**src/rtl/i2c_controller_multibyte.sv**
```systemverilog
// Single-controller I2C master: START, address+R/W, 0..MAX_BYTES data bytes, STOP.
// Supports target clock stretching, NACK abort and busy/done/nack status.
module i2c_controller_multibyte #(
  parameter int unsigned MAX_BYTES = 4,
  parameter int unsigned T_LOW     = 250,
  parameter int unsigned T_HIGH    = 250,
  parameter int unsigned T_HD      = 250,
  parameter int unsigned CNT_W     = 10
) (
  input  logic                               clk,
  input  logic                               rst,
  input  logic                               start,
  input  logic [7:0]                         addr,
  input  logic [$clog2(MAX_BYTES+1)-1:0]     num_bytes,
  input  logic [8*MAX_BYTES-1:0]             data_snt,
  output logic [8*MAX_BYTES-1:0]             data_rcv,
  output logic                               scl,
  input  logic                               scl_in,
  input  logic                               sda_in,
  output logic                               sda_out,
  output logic                               busy,
  output logic                               done,
  output logic                               nack
);

  localparam int unsigned NB_W = $clog2(MAX_BYTES + 1);
  localparam int unsigned K_W  = (MAX_BYTES > 1) ? $clog2(MAX_BYTES) : 1;
  localparam int unsigned D_W  = 8 * MAX_BYTES;

  typedef enum logic [3:0] {
    S_IDLE, S_START, S_ADDR, S_ADDR_ACK, S_WRITE, S_WRITE_ACK, S_READ, S_READ_ACK, S_STOP
  } state_t;

  // Phase inside a bit slot; PH_HOLD is only used by the final STOP setup time.
  typedef enum logic [1:0] {PH_LOW, PH_HIGH, PH_HOLD} phase_t;

  state_t             state_q, state_d;
  phase_t             phase_q, phase_d;
  logic [CNT_W-1:0]   cnt_q, cnt_d;
  logic [2:0]         bit_q, bit_d;
  logic [K_W-1:0]     k_q, k_d;
  logic [NB_W-1:0]    nb_q, nb_d;
  logic [7:0]         addr_q, addr_d;
  logic [D_W-1:0]     data_q, data_d;
  logic [D_W-1:0]     data_rcv_q, data_rcv_d;
  logic               scl_q, scl_d;
  logic               sda_q, sda_d;
  logic               busy_q, busy_d;
  logic               done_q, done_d;
  logic               nack_q, nack_d;

  logic               low_end, high_end, hd_end, last_byte;
  logic [CNT_W-1:0]   cnt_inc;

  assign low_end   = (cnt_q == CNT_W'(T_LOW - 1));
  assign high_end  = (cnt_q == CNT_W'(T_HIGH - 1));
  assign hd_end    = (cnt_q == CNT_W'(T_HD - 1));
  assign cnt_inc   = cnt_q + CNT_W'(1);
  assign last_byte = ((NB_W'(k_q) + NB_W'(1)) == nb_q);

  always_ff @(posedge clk or negedge rst) begin
    if (!rst) begin
      state_q    <= S_IDLE;
      phase_q    <= PH_LOW;
      cnt_q      <= '0;
      bit_q      <= '0;
      k_q        <= '0;
      nb_q       <= '0;
      addr_q     <= '0;
      data_q     <= '0;
      data_rcv_q <= '0;
      scl_q      <= 1'b1;
      sda_q      <= 1'b1;
      busy_q     <= 1'b0;
      done_q     <= 1'b0;
      nack_q     <= 1'b0;
    end else begin
      state_q    <= state_d;
      phase_q    <= phase_d;
      cnt_q      <= cnt_d;
      bit_q      <= bit_d;
      k_q        <= k_d;
      nb_q       <= nb_d;
      addr_q     <= addr_d;
      data_q     <= data_d;
      data_rcv_q <= data_rcv_d;
      scl_q      <= scl_d;
      sda_q      <= sda_d;
      busy_q     <= busy_d;
      done_q     <= done_d;
      nack_q     <= nack_d;
    end
  end

  always_comb begin
    state_d    = state_q;
    phase_d    = phase_q;
    cnt_d      = cnt_q;
    bit_d      = bit_q;
    k_d        = k_q;
    nb_d       = nb_q;
    addr_d     = addr_q;
    data_d     = data_q;
    data_rcv_d = data_rcv_q;
    nack_d     = nack_q;
    done_d     = 1'b0;
    scl_d      = 1'b1;
    sda_d      = 1'b1;

    case (state_q)
      S_IDLE: begin
        if (start) begin
          state_d    = S_START;
          cnt_d      = '0;
          addr_d     = addr;
          data_d     = data_snt;
          nb_d       = (num_bytes > NB_W'(MAX_BYTES)) ? NB_W'(MAX_BYTES) : num_bytes;
          data_rcv_d = '0;
          nack_d     = 1'b0;
        end
      end
      S_START: begin
        if (hd_end) begin
          state_d = S_ADDR;
          phase_d = PH_LOW;
          cnt_d   = '0;
          bit_d   = '0;
          k_d     = '0;
        end else begin
          cnt_d = cnt_inc;
        end
      end
      S_STOP: begin
        case (phase_q)
          PH_LOW: begin
            if (low_end) begin
              phase_d = PH_HIGH;
              cnt_d   = '0;
            end else begin
              cnt_d = cnt_inc;
            end
          end
          PH_HIGH: begin
            if (scl_in) begin
              if (high_end) begin
                phase_d = PH_HOLD;
                cnt_d   = '0;
              end else begin
                cnt_d = cnt_inc;
              end
            end
          end
          default: begin
            if (hd_end) begin
              state_d = S_IDLE;
              phase_d = PH_LOW;
              cnt_d   = '0;
              done_d  = 1'b1;
            end else begin
              cnt_d = cnt_inc;
            end
          end
        endcase
      end
      default: begin
        // Bit slot: the high phase only advances while the line is really high.
        if (phase_q == PH_LOW) begin
          if (low_end) begin
            phase_d = PH_HIGH;
            cnt_d   = '0;
          end else begin
            cnt_d = cnt_inc;
          end
        end else if (scl_in) begin
          if (!high_end) begin
            cnt_d = cnt_inc;
          end else begin
            phase_d = PH_LOW;
            cnt_d   = '0;
            bit_d   = bit_q + 3'd1;
            case (state_q)
              S_ADDR: begin
                if (bit_q == 3'd7) state_d = S_ADDR_ACK;
              end
              S_ADDR_ACK: begin
                bit_d = '0;
                if (sda_in) begin
                  nack_d  = 1'b1;
                  state_d = S_STOP;
                end else if (nb_q == '0) begin
                  state_d = S_STOP;
                end else begin
                  state_d = addr_q[0] ? S_READ : S_WRITE;
                end
              end
              S_WRITE: begin
                if (bit_q == 3'd7) state_d = S_WRITE_ACK;
              end
              S_WRITE_ACK: begin
                bit_d = '0;
                if (sda_in) begin
                  nack_d  = 1'b1;
                  state_d = S_STOP;
                end else if (last_byte) begin
                  state_d = S_STOP;
                end else begin
                  k_d     = k_q + K_W'(1);
                  state_d = S_WRITE;
                end
              end
              S_READ: begin
                data_rcv_d[{k_q, ~bit_q}] = sda_in;
                if (bit_q == 3'd7) state_d = S_READ_ACK;
              end
              S_READ_ACK: begin
                bit_d = '0;
                if (last_byte) begin
                  state_d = S_STOP;
                end else begin
                  k_d     = k_q + K_W'(1);
                  state_d = S_READ;
                end
              end
              default: ;
            endcase
          end
        end
      end
    endcase

    // Line drive decoded from the position the FSM moves into, so pins change with the state.
    case (state_d)
      S_IDLE:  ;
      S_START: sda_d = 1'b0;
      S_STOP: begin
        scl_d = (phase_d != PH_LOW);
        sda_d = (phase_d == PH_HOLD);
      end
      default: begin
        scl_d = (phase_d != PH_LOW);
        case (state_d)
          S_ADDR:     sda_d = addr_q[~bit_d];
          S_WRITE:    sda_d = data_q[{k_d, ~bit_d}];
          S_READ_ACK: sda_d = ((NB_W'(k_d) + NB_W'(1)) == nb_q);
          default:    sda_d = 1'b1;
        endcase
      end
    endcase

    busy_d = (state_d != S_IDLE);
  end

  assign data_rcv = data_rcv_q;
  assign scl      = scl_q;
  assign sda_out  = sda_q;
  assign busy     = busy_q;
  assign done     = done_q;
  assign nack     = nack_q;

endmodule

```
**config.mk**
```make
export PLATFORM = ihp-sg13g2
export DESIGN_NAME = i2c_controller_multibyte
export DESIGN_NICKNAME = d
export VERILOG_FILES = /design/src/rtl/i2c_controller_multibyte.sv
export SDC_FILE = /design/constraint.sdc
export NUM_CORES = 1
export LEC_CHECK = 0
export BUFFER_PORTS_ARGS = -buffer_cell sg13g2_buf_2
export CORE_MARGIN = 17
export CORE_UTILIZATION = 50
export CTS_CLUSTER_DIAMETER = 40
export DETAILED_ROUTE_END_ITERATION = 16
export PLACE_DENSITY = 0.75
export SYNTH_ARGS = -nofsm -noshare
export SYNTH_HDL_FRONTEND = slang
export SYNTH_SLANG_ARGS = --single-unit
```
**constraint.sdc**
```tcl
create_clock -name clk -period 1.4 [get_ports clk]
set_input_delay 0.07 -clock clk [delete_from_list [all_inputs] [get_ports clk]]
set_output_delay 0.07 -clock clk [all_outputs]
set_load 0.02 [all_outputs]
```
## After elaboration in Yosys (flattened, before gate mapping)

Index checks and enable logic that the tools add are counted.

- Bitwise gates (word level): 3
- Eq/ne operators: 21
- Multipliers: 0
- Shift operators: 0
- Mux-type cells: 73
- Reductions and logical operators: 21
- $add $sub $neg: 5
- Magnitude comparators: 5
- Div/mod/pow operators: 0

Operators by type and width:

| cell | number |
|---|---|
| 32-bit 2-to-1 mux | 5 |
| 32-bit one-hot mux with 2 select lines | 1 |
| 4-bit 2-to-1 mux | 15 |
| 10-bit 2-to-1 mux | 5 |
| 32-bit bitwise mux | 1 |
| 10-bit one-hot mux with 3 select lines | 1 |
| 2-bit 2-to-1 mux | 13 |
| 4-bit by 3-bit == test with 1-bit output, second input constant | 6 |
| 4-bit one-hot mux with 6 select lines | 1 |
| 3-bit 2-to-1 mux | 6 |
| 1-bit 2-to-1 mux | 13 |
| 4-bit by 2-bit == test with 1-bit output, second input constant | 3 |
| 5-bit by 6-bit < comparator with 1-bit output, second input constant | 2 |
| 2-bit one-hot mux with 2 select lines | 3 |
| 4-bit one-hot mux with 3 select lines | 1 |
| 2-bit nonzero test | 6 |
| 10-bit by 1-bit adder with 10-bit output, second input constant | 1 |
| 10-bit by 8-bit == test with 1-bit output, second input constant | 1 |
| 2-bit OR reduction | 5 |
| 4-bit by 1-bit == test with 1-bit output, second input constant | 2 |
| 4-bit == test, second input constant | 2 |
| 4-bit logical NOT | 2 |
| 7-bit AND reduction | 1 |
| 2-bit by 1-bit adder with 3-bit output, second input constant | 2 |
| other kinds (27) | 30 |

- Bits in writable memories: 0
- Input bits: 48
- Memories: 0
- ROM bits: 0
- Output and inout port bits: 37
- Bits in registers: 101
- Latch bits: 0

## Depth between registers and ports, before layout

Gate-level depths: netlist (run 1).

- Word-level depth: 13
- Mapped depth: 13
- Gate-level depth less buffers: 10

## Least setup slack after synthesis (run 1)

OpenSTA, ideal clock, no wires.

- Path kind: register to register
- Start point: reg cnt_q[0]
- End point: reg sda_q (netlist: sda_out)
- Slack: -197 ps
- Stages on the path, launching flop included: 13
- Library setup time: 138 ps
- Path buffers: 3
- Period minus slack after synthesis: 1597 ps
- Arrival time: 1459 ps
- Cell sequence: dfrbpq_1 > nor2b_2 > nand4_1 > buf_4 > nor4_1 > o21ai_1 > buf_2 > buf_8 > mux2_1 > mux4_1 > nand2b_1 > nand3_1 > a221oi_1

- Cells in the longest elaborated chain, start to end: 10

RTL lines:

| element | RTL line | source |
|---|---|---|
| start: declaration | 39 | `logic [CNT_W-1:0] cnt_q, cnt_d;` |
| start signal: assignment | 80 | `cnt_q <= cnt_d;` |
| 10-bit by 8-bit == test with 1-bit output * | 56, 57 |  |
| 3-bit 2-to-1 mux | 175 | `if (!high_end) begin` |
| 3-bit 2-to-1 mux | 174 | `end else if (scl_in) begin` |
| 3-bit 2-to-1 mux | 167 | `if (phase_q == PH_LOW) begin` |
| 3-bit one-hot mux with 2 select lines * | 110 | `case (state_q)` |
| net bit_d[2] | 40 | `logic [2:0] bit_q, bit_d;` |
| 3-bit inverter * | 242, 243 |  |
| 1-bit binary-select mux with 5-bit select or 1-bit binary-select mux with 3-bit select (tied branches) | 243, 242 |  |
| 1-bit 2-to-1 mux, on equally long branches | 243, 242 |  |
| 1-bit one-hot mux with 3 select lines * | 241 | `case (state_d)` |
| 1-bit one-hot mux with 3 select lines * | 232 | `case (state_d)` |
| end signal: assignment | 73 | `sda_q <= 1'b1;` |
| end signal: assignment | 88 | `sda_q <= sda_d;` |
| end: declaration | 47 | `logic sda_q, sda_d;` |

The timed path passes the listed nets; every way through them passes the cells marked *. The select of a mux whose other input is x is not followed.
A chain may end at the register's enable or synchronous reset.

## Worst setup path after layout (run 1)

- Start point: reg cnt_q[4]
- End point: reg sda_q (netlist: sda_out)

- Cells in the longest elaborated chain, start to end: 10

RTL lines:

| element | RTL line |
|---|---|
| 10-bit by 8-bit == test with 1-bit output * | 55, 56, 57 |
| 3-bit 2-to-1 mux | 175 |
| 3-bit 2-to-1 mux | 174 |
| 3-bit 2-to-1 mux | 167 |
| 3-bit one-hot mux with 2 select lines | 110 |
| 3-bit inverter | 242, 243 |
| 1-bit binary-select mux with 5-bit select or 1-bit binary-select mux with 3-bit select (tied branches) | 243, 242 |
| 1-bit 2-to-1 mux, on equally long branches | 243, 242 |
| 1-bit one-hot mux with 3 select lines | 241 |
| 1-bit one-hot mux with 3 select lines * | 232 |

Every way passes the cells marked *; elsewhere a longest branch is shown, timed or not. The select of a mux whose other input is x is not followed.

==> impl_metrics.json, run 1 <==
{
  "drt-metal2-wl_um": 13930,
  "syn_nets": 607,
  "track_usage": 0.1099,
  "powerDensity_mw_per_mm2": 488.7,
  "area_growth_pct": 40.17,
  "relSlewSlack": 0.8770,
  "grt_setup_unrepaired": "true",
  "die_x_um": 175.1,
  "drc": 0,
  "netlist.area_leader.share": 0.4971,
  "fin_setup_tns_ns": -10.25,
  "outcome": "finished, violations left",
  "grt_overflow": 0,
  "worst_pin_slew_ns": 0.3085,
  "via_count": 5736,
  "timing.fmax_mhz": 542.3,
  "initial_core_util": 0.5201,
  "final.min_clock_period_ns": 1.844,
  "yosysWarnings": 1,
  "finalHoldViolations": 0,
  "grt_pass1_wl_um": 38410,
  "drv_fanout": 1,
  "grt_pass1_vias": 5506,
  "ys.flop_type": "dfrbpq_1",
  "fin_total_pwr_uw": 6819,
  "insertedDiodeCount": 0,
  "min_to": "cnt_q[2]",
  "wl_per_cell_um": 29.18,
  "wl_metal4_um": 2144,
  "avgSynthCellArea_um2": 17.81,
  "first_pass_iters": 5,
  "setup_viol": 47,
  "hold_slack_ns": 0.03395,
  "ant_nets": 0,
  "cp.arrival_ns": 1.99,
  "start_kind": "register",
  "cp.required_ns": 1.55,
  "dieArea_mm2": 0.03066,
  "synth_seq_area_share": 0.4971,
  "die_h_um": 175.1,
  "path_class": "register to register",
  "htreeDepth": 4,
  "antenna_found_initial": 0,
  "slew_violations": 0,
  "tapCellCount": 0,
  "root_buffer": "buf_8",
  "wl_metal3_um": 9553,
  "min_from": "start",
  "maxCapViolCount": 0,
  "worstSetupEndpointType": "register",
  "synth_top_cell_by_area": "dfrbpq_1",
  "drive_gt1_frac": 0.2375,
  "layout_setup_ws_ns": -0.4438,
  "vdd_drop_max_mv": 17.82,
  "vias_per_cell": 6.518,
  "core_mm2": 0.01914,
  "fin_nets": 919,
  "timing.rr.end": "sda_out",
  "cp_max_fo": 7,
  "row_count": 36,
  "synth_area_leaders": "dfrbpq_1 50%, o21ai_1 8.9%, mux2_1 8.4%, a21oi_1 4.0%, mux4_1 3.4%",
  "ys_ff_latch": 101,
  "num_io_pins": 85,
  "fillers": 747,
  "cts_buffers": 17,
  "post-place-ws_ns": -0.3806,
  "violations": "fanout limit, setup timing",
  "worstRegToRegCells": 12,
  "p_leak_uw": 0.4605,
  "wl_um": 25680,
  "clock_latency_ns": 0.30,
  "hp-class": "input pin to register",
  "portBuffers": 84,
  "cts.sinks": 101,
  "place.gp.congestion": 0.5320,
  "netlist-cell-type-count": 40,
  "drt_iter0_drc": 494,
  "synth_area_mm2": 0.009954,
  "ff2ff_setup_slack_ns": -0.44,
  "skew_ns": 0.007046,
  "dpl_cell_area_mm2": 0.01168,
  "regToRegStartpoint": "cnt_q[4]",
  "clock_path_buffers": 2,
  "whs_path_depth": 3,
  "design_area_mm2": 0.01395,
  "post-route-period-util": 1.317,
  "cts_tree": "done",
  "synthCells": 559,
  "dp_hpwl_um": 16970,
  "grt_max_degree": 17,
  "clk_pin_slew_ns": 0.03
}
stage by stage:
stage                     utilization  std cells
after CTS                      0.7113        860
after detailed placement       0.6103        773
final                          0.7290        880
after global placement         0.6103        773
after global routing           0.7290        880
after floorplan                     -        559
worst max-delay path by stage:
stage               depth (start not counted)       to      from  slack, ns
floorplan                                  11  sda_out   nb_q[1]      -0.17
global placement                           11  sda_out  cnt_q[4]      -0.34
detailed placement                         12  sda_out  cnt_q[4]      -0.38
CTS                                        10  sda_out  cnt_q[0]      -0.34
global route                               12  sda_out  cnt_q[4]      -0.58
finish                                     12  sda_out  cnt_q[4]      -0.44
what timing repair did:
item | 4_1_cts | 5_1_grt
hold endpoints to repair | 43 | 0
setup buffers | 20 | 24
cloned | 0 | 0
resized for setup | 41 | 36
pin swaps | 44 | 34
hold buffers | 43 | 0
endpoints found under the setup margin | 80 | 85
layer usage:
metal / track usage / part of all wire / vias to the layer above
Metal3: 0.1499 / 0.37 / 343
Metal5: 0 / 0.0017 / -
Metal2: 0.3023 / 0.54 / 2659
Metal4: 0.006323 / 0.084 / 9
Metal1: - / - / 2725
sequential cells by signal (all words and copies together), names as in the netlist:
signal / flops
sda_out: 1
busy: 1
nb_q: 3
scl: 1
addr_q: 8
data_q: 32
nack: 1
bit_q: 3
k_q: 2
phase_q: 2
data_rcv: 32
cnt_q: 10
state_q: 4
done: 1
area by class of cell:
type | instances | area, um2 | share of cell area
multi-input combinational | 396 | 4491 | 0.3218
timing repair buffer | 336 | 3580 | 0.2566
sequential | 101 | 4957 | 0.3553
inverter | 19 | 116.1 | 0.008323
clock inverter | 11 | 59.88 | 0.004291
clock buffer | 17 | 749.3 | 0.05371
cell families after synthesis:
family / synth area share
AOI/OAI and AO/OA: 0.1588
xor gates and xnor gates: 0.002917
buffers and inverters: 0.06252
DFF: 0.4971
muxes: 0.1183
and+or+nand+nor: 0.1604
cell usage after synthesis, types with 13 or more instances:
master	count
dfrbpq_1	101
o21ai_1	98
mux2_1	46
a21oi_1	44
nor2_1	39
nand2_1	33
and2_1	17
buf_1	17
nand3_1	17
inv_1	16
buf_2	13
critical path, cell delays in order (launching register included):
cell and delay (ns):
dfrbpq_1 0.19, nor2b_2 0.11, nand4_1 0.13, buf_4 0.13, nor4_2 0.20, buf_1 0.11
nand3_1 0.07, a22oi_1 0.14, buf_8 0.12, nand2_1 0.09, nor3_1 0.17, nor4_1 0.09
a221oi_1 0.14
where the power goes:
part	switching (uW)	total, uW	internal, uW
Clock	881	2620	1730
Combinational	131	287	156
Sequential	11.1	3920	3910
placed cells by master (no fill, tap or decap), types with 3 or more instances in the layout:
| cell | n |
|---|---|
| dlygate4sd3_1 | 43 |
| and2_1 | 12 |
| buf_1 | 152 |
| buf_2 | 110 |
| nand2_1 | 25 |
| nor4_1 | 6 |
| nor2b_2 | 3 |
| and2_2 | 5 |
| nor3_1 | 7 |
| inv_1 | 27 |
| o21ai_1 | 98 |
| a21o_1 | 7 |
| or2_1 | 5 |
| mux2_1 | 46 |
| a221oi_1 | 9 |
| buf_4 | 7 |
| nor2_1 | 36 |
| nand3b_1 | 4 |
| nand2b_1 | 8 |
| a21oi_1 | 42 |
| a21oi_2 | 3 |
| nand3_1 | 17 |
| mux4_1 | 9 |
| nor2_2 | 6 |
| a22oi_1 | 4 |
| buf_16 | 21 |
| nor2b_1 | 5 |
| dfrbpq_2 | 5 |
| nor4_2 | 4 |
| buf_8 | 20 |
| nand2_2 | 14 |
| dfrbpq_1 | 96 |
| nand4_1 | 6 |
| nor3_2 | 4 |
Note: power is estimated with default switching activity, not from simulation.
==> inputs of run 2 (changes only) <==
==> constraint.sdc (replaced) <==
create_clock -name clk -period 1.4 [get_ports clk]
set_input_delay 0 -clock clk [delete_from_list [all_inputs] [get_ports clk]]
set_output_delay 0 -clock clk [all_outputs]
set_load 0.02 [all_outputs]
==> impl_metrics.json, run 2 (synthesis gave the netlist of run 1 again) <==
{
  "powerDensity_mw_per_mm2": 489.8,
  "die_x_um": 175.1,
  "via_count": 5618,
  "cp_max_fo": 6,
  "vias_per_cell": 6.384,
  "crit_chain": "nand3b_1 -> o21ai_1 -> a221oi_1 -> buf_1 -> nand3_1 -> a22oi_1 -> nand2_1 -> nor3_1 -> nor4_2 -> a221oi_1",
  "grt_pass1_vias": 5375,
  "drc": 0,
  "hold_slack_ns": 0.1172,
  "cts_tree": "done",
  "first_pass_iters": 5,
  "p_leak_uw": 0.4596,
  "timing.fmax_mhz": 548.3,
  "cts.sinks": 101,
  "place.gp.congestion": 0.5358,
  "relSlewSlack": 0.8760,
  "fin_setup_tns_ns": -8.174,
  "initial_core_util": 0.5201,
  "final_cell_mix": "155 x buf_1, 106 x buf_2, 98 x o21ai_1",
  "path_class": "register to register",
  "fin_total_pwr_uw": 6805,
  "cp.arrival_ns": 1.97,
  "crit_family": "compound AO/OA/AOI/OAI gates",
  "hp-class": "input pin to register",
  "portBuffers": 84,
  "dpl_cell_area_mm2": 0.01164,
  "slew_violations": 0,
  "die_h_um": 175.1,
  "design_area_mm2": 0.01389,
  "worstSetupEndpointType": "register",
  "max_stage_delay_ns": 0.26,
  "antenna_found_initial": 0,
  "grt_overflow": 0,
  "clock_path_buffers": 2,
  "finalHoldViolations": 0,
  "layout_setup_ws_ns": -0.4239,
  "dieArea_mm2": 0.03066,
  "cp.required_ns": 1.55,
  "cts_buffers": 17,
  "post-route-period-util": 1.303,
  "maxCapViolCount": 0,
  "wl_um": 24720,
  "tapCellCount": 0,
  "start_kind": "register",
  "outcome": "finished, violations left",
  "worst_pin_slew_ns": 0.3110,
  "final.min_clock_period_ns": 1.824,
  "fin_nets": 919,
  "skew_ns": 0.003429,
  "cp_num_buf_inv": 1,
  "root_buffer": "buf_8",
  "setup_viol": 45,
  "core_mm2": 0.01914,
  "area_growth_pct": 39.57,
  "num_io_pins": 85,
  "drive_gt1_frac": 0.2307,
  "final_common_cell": "buf_1",
  "vdd_drop_max_mv": 16.49,
  "dp_hpwl_um": 16670,
  "ant_nets": 0,
  "clock_latency_ns": 0.29,
  "crit_path_frequent_cell": "a221oi_1",
  "row_count": 36,
  "drt_iter0_drc": 452,
  "drv_fanout": 1,
  "track_usage": 0.1054,
  "violations": "fanout limit, setup timing",
  "htreeDepth": 4,
  "clk_pin_slew_ns": 0.03,
  "grt_setup_unrepaired": "true",
  "cp_slowest_cell": "a221oi_1",
  "insertedDiodeCount": 0,
  "post-place-ws_ns": -0.3188,
  "grt_max_degree": 17,
  "fillers": 760,
  "wl_per_cell_um": 28.09,
  "grt_pass1_wl_um": 37290,
  "ff2ff_setup_slack_ns": -0.42
}
==> run 2: cell types whose count changed in the layout (fill, tap and decap cells not counted), moves of 2 or more <==
cell,before,now
and2_2,5,3
dlygate4sd3_1,43,46
and2_1,12,14
buf_1,152,155
buf_2,110,106
dfrbpq_1,96,94
dfrbpq_2,5,7
buf_16,21,19
==> run 2: layout make-up <==
type / instances / area, um2 / share of cell area
clock buffer: 17 / 749.3 / 0.05394
clock inverter: 11 / 59.88 / 0.004310
inverter: 19 / 116.1 / 0.008358
multi-input combinational: 396 / 4492 / 0.3234
sequential: 101 / 4961 / 0.3571
timing repair buffer: 336 / 3514 / 0.2530
==> run 2: power breakdown <==
group	internal [uW]	switching, uW
Sequential	3910	11.6
Clock	1730	859
Combinational	160	135
==> run 2: per-layer routing <==
layer	track usage	vias to the layer above	wire, um
Metal1	-	2727	-
Metal5	0	-	40
Metal2	0.2908	2638	13770
Metal3	0.1464	248	9399
Metal4	0.001764	5	1506
==> run 2: what timing repair did <==
action                                  4_1_cts  5_1_grt
gates cloned                                  0        0
endpoints found under the setup margin       69       79
hold buffers                                 46        0
resized for setup                            33       36
setup buffers                                15       33
hold endpoints to repair                     47        0
pin swaps                                    25       49
==> run 2: path summary, 6_finish.rpt <==
kind / startpoint / end / cells after the start
max in group asynchronous: rst / addr_q[1] / 4
worst min-delay path: scl_in / phase_q[1] / 5
worst max-delay path: nb_q[1] / sda_out / 10
worst min register to register: data_rcv[19] / data_rcv[19] / 2
min in group asynchronous: rst / data_rcv[5] / 2
worst max register to register: nb_q[1] / sda_out / 10
==> run 2: metrics by stage <==
| stage | instances | utilization |
|---|---|---|
| final | 880 | 0.7259 |
| after detailed placement | 766 | 0.6082 |
| after global placement | 766 | 0.6082 |
| after floorplan | 559 | - |
| after global routing | 880 | 0.7259 |
| after CTS | 853 | 0.7048 |
==> run 2: tightest hold or removal path, delay by kind of cell <==
family / cells / cell delay [ns]
buffers and inverters: 3 / 0.24
AOI/OAI and AO/OA: 1 / 0.08
and+or+nand+nor: 1 / 0.05
==> inputs of run 3 (changes only) <==
--- a/config.mk
+++ b/config.mk
@@ -10,7 +10,7 @@
 export CORE_UTILIZATION = 50
 export CTS_CLUSTER_DIAMETER = 40
 export DETAILED_ROUTE_END_ITERATION = 16
-export PLACE_DENSITY = 0.75
+export PLACE_DENSITY = 0.72
 export SYNTH_ARGS = -nofsm -noshare
 export SYNTH_HDL_FRONTEND = slang
 export SYNTH_SLANG_ARGS = --single-unit
==> constraint.sdc (replaced) <==
create_clock -name clk -period 2.1 [get_ports clk]
set_input_delay 0 -clock clk [delete_from_list [all_inputs] [get_ports clk]]
set_output_delay 0 -clock clk [all_outputs]
set_load 0.02 [all_outputs]
==> impl_metrics.json, run 3 (synthesis gave the netlist of run 1 again) <==
{
  "outcome": "finished, violations left",
  "violations": "fanout limit",
  "core_mm2": 0.01914,
  "drt_iter0_drc": 284,
  "final_common_cell": "dfrbpq_1",
  "drc": 0,
  "tapCellCount": 0,
  "min_to": "nack",
  "design_area_mm2": 0.01229,
  "drt-metal2-wl_um": 11330,
  "fin_setup_tns_ns": 0,
  "initial_core_util": 0.5201,
  "ant_nets": 0,
  "portBuffers": 84,
  "wl_metal3_um": 8849,
  "crit_chain": "buf_2 -> nor3_2 -> and2_1 -> and2_1 -> a21o_1 -> nand3b_1 -> buf_4 -> nor3_2 -> or3_1 -> a21o_2 -> a221oi_1",
  "cts.sinks": 101,
  "insertedDiodeCount": 0,
  "root_buffer": "buf_8",
  "row_count": 36,
  "slew_violations": 0,
  "cp_num_buf_inv": 2,
  "grt_pass1_wl_um": 32910,
  "powerDensity_mw_per_mm2": 367.0,
  "clk_pin_slew_ns": 0.03,
  "fillers": 914,
  "relSlewSlack": 0.8076,
  "num_io_pins": 85,
  "timing.rr.end": "sda_out",
  "die_h_um": 175.1,
  "grt_max_degree": 17,
  "fin_total_pwr_uw": 4510,
  "cp_slowest_cell": "and2_1",
  "fin_nets": 777,
  "crit_family": "simple AND/OR/NAND/NOR gates",
  "dp_hpwl_um": 15040,
  "grt_overflow": 0,
  "area_growth_pct": 23.46,
  "power_frac_seq": 0.581,
  "cts_buffers": 17,
  "combinationalPowerShare": 0.036,
  "maxCapViolCount": 0,
  "worstSetupEndpointType": "register",
  "setup_viol": 0,
  "p_leak_uw": 0.5207,
  "track_usage": 0.09336,
  "dieArea_mm2": 0.03066,
  "antenna_found_initial": 0,
  "clock_path_buffers": 2,
  "cts_tree": "done",
  "wl_um": 20800,
  "finalHoldViolations": 0,
  "place.gp.congestion": 0.5284,
  "drive_gt1_frac": 0.1734,
  "cp.required_ns": 2.26,
  "grt_pass1_vias": 4970,
  "whs_path_depth": 4,
  "worstRegToRegCells": 11,
  "hp-class": "input pin to register",
  "clock_power_share": 0.383,
  "htreeDepth": 4,
  "ff2ff_setup_slack_ns": 0.16,
  "final_cell_mix": "101 x dfrbpq_1, 98 x o21ai_1, 87 x buf_2",
  "die_x_um": 175.1,
  "p_switching_uw": 658.7,
  "internal-power_uw": 3851,
  "regToRegStartpoint": "state_q[2]",
  "post-route-period-util": 0.9240,
  "cp.arrival_ns": 2.10,
  "final.min_clock_period_ns": 1.940,
  "drv_fanout": 1,
  "start_kind": "register",
  "skew_ns": 0.008665,
  "cp_max_fo": 7,
  "worst_pin_slew_ns": 0.4824,
  "vdd_drop_max_mv": 9.734,
  "path_class": "register to register",
  "first_pass_iters": 4,
  "timing.fmax_mhz": 515.4,
  "dpl_cell_area_mm2": 0.01061,
  "max_stage_delay_ns": 0.24,
  "wl_metal4_um": 618,
  "via_count": 4793,
  "clock_latency_ns": 0.30,
  "vias_per_cell": 6.495,
  "min_from": "sda_in",
  "wl_per_cell_um": 28.19,
  "swShare": 0.1460
}
==> run 3: metal layers <==
| metal | GRT usage | up-vias | share of wire |
|---|---|---|---|
| Metal5 | 0 | - | 0 |
| Metal1 | - | 2435 | - |
| Metal4 | 0.0002941 | 0 | 0.030 |
| Metal3 | 0.1407 | 120 | 0.43 |
| Metal2 | 0.2445 | 2238 | 0.54 |
==> run 3: cell type report <==
class                      instances  area (um2)  share of cell area
timing repair buffer             194        2032              0.1654
clock buffer                      17       749.3             0.06098
sequential                       101        4948              0.4026
multi-input combinational        396        4384              0.3567
clock inverter                    11       59.88            0.004872
inverter                          19       116.1            0.009449
==> run 3: worst max-delay path by stage <==
stage / from / end / slack (ns) / depth (start not counted)
finish: state_q[2] / sda_out / 0.16 / 11
global route: cnt_q[6] / sda_out / -0.03 / 10
CTS: cnt_q[0] / sda_out / 0.11 / 10
detailed placement: cnt_q[0] / sda_out / 0.11 / 10
global placement: cnt_q[0] / sda_out / 0.23 / 10
floorplan: cnt_q[0] / sda_out / 0.50 / 12
==> run 3: repair_timing <==
action	CTS	global route
hold buffers	49	0
resized for setup	0	3
setup buffers	0	7
endpoints found under the setup margin	0	4
endpoints found under the hold margin	48	0
==> run 3: through the flow <==
stage,hold WS (ns),setup WS (ns),std cells,utilization
floorplan,0.09701,0.5034,559,-
global placement,0.1856,0.2314,654,0.5545
detailed placement,0.1888,0.1122,654,0.5545
CTS,0.01643,0.1141,731,0.6386
global route,0.04240,-0.02899,738,0.6421
finish,0.05879,0.1596,738,0.6421
==> run 3: power by group through the flow <==
stage / Sequential, uW / Clock (uW) / Combinational [uW]
2_1_floorplan: 2640 / 0 / 38.2
3_3_place_gp: 2640 / 0 / 101
3_5_place_dp: 2640 / 0 / 106
4_1_cts: 2620 / 1750 / 159
5_1_grt: 2620 / 1820 / 177
6_report: 2620 / 1730 / 163
==> run 3: worst reg2reg max path, stage by stage, from the launching register on <==
cell and delay [ns]:
dfrbpq_1 0.19, buf_2 0.12, nor3_2 0.20, and2_1 0.22, and2_1 0.25, a21o_1 0.15, nand3b_1 0.14, buf_4 0.13
nor3_2 0.05, or3_1 0.15, a21o_2 0.13, a221oi_1 0.08
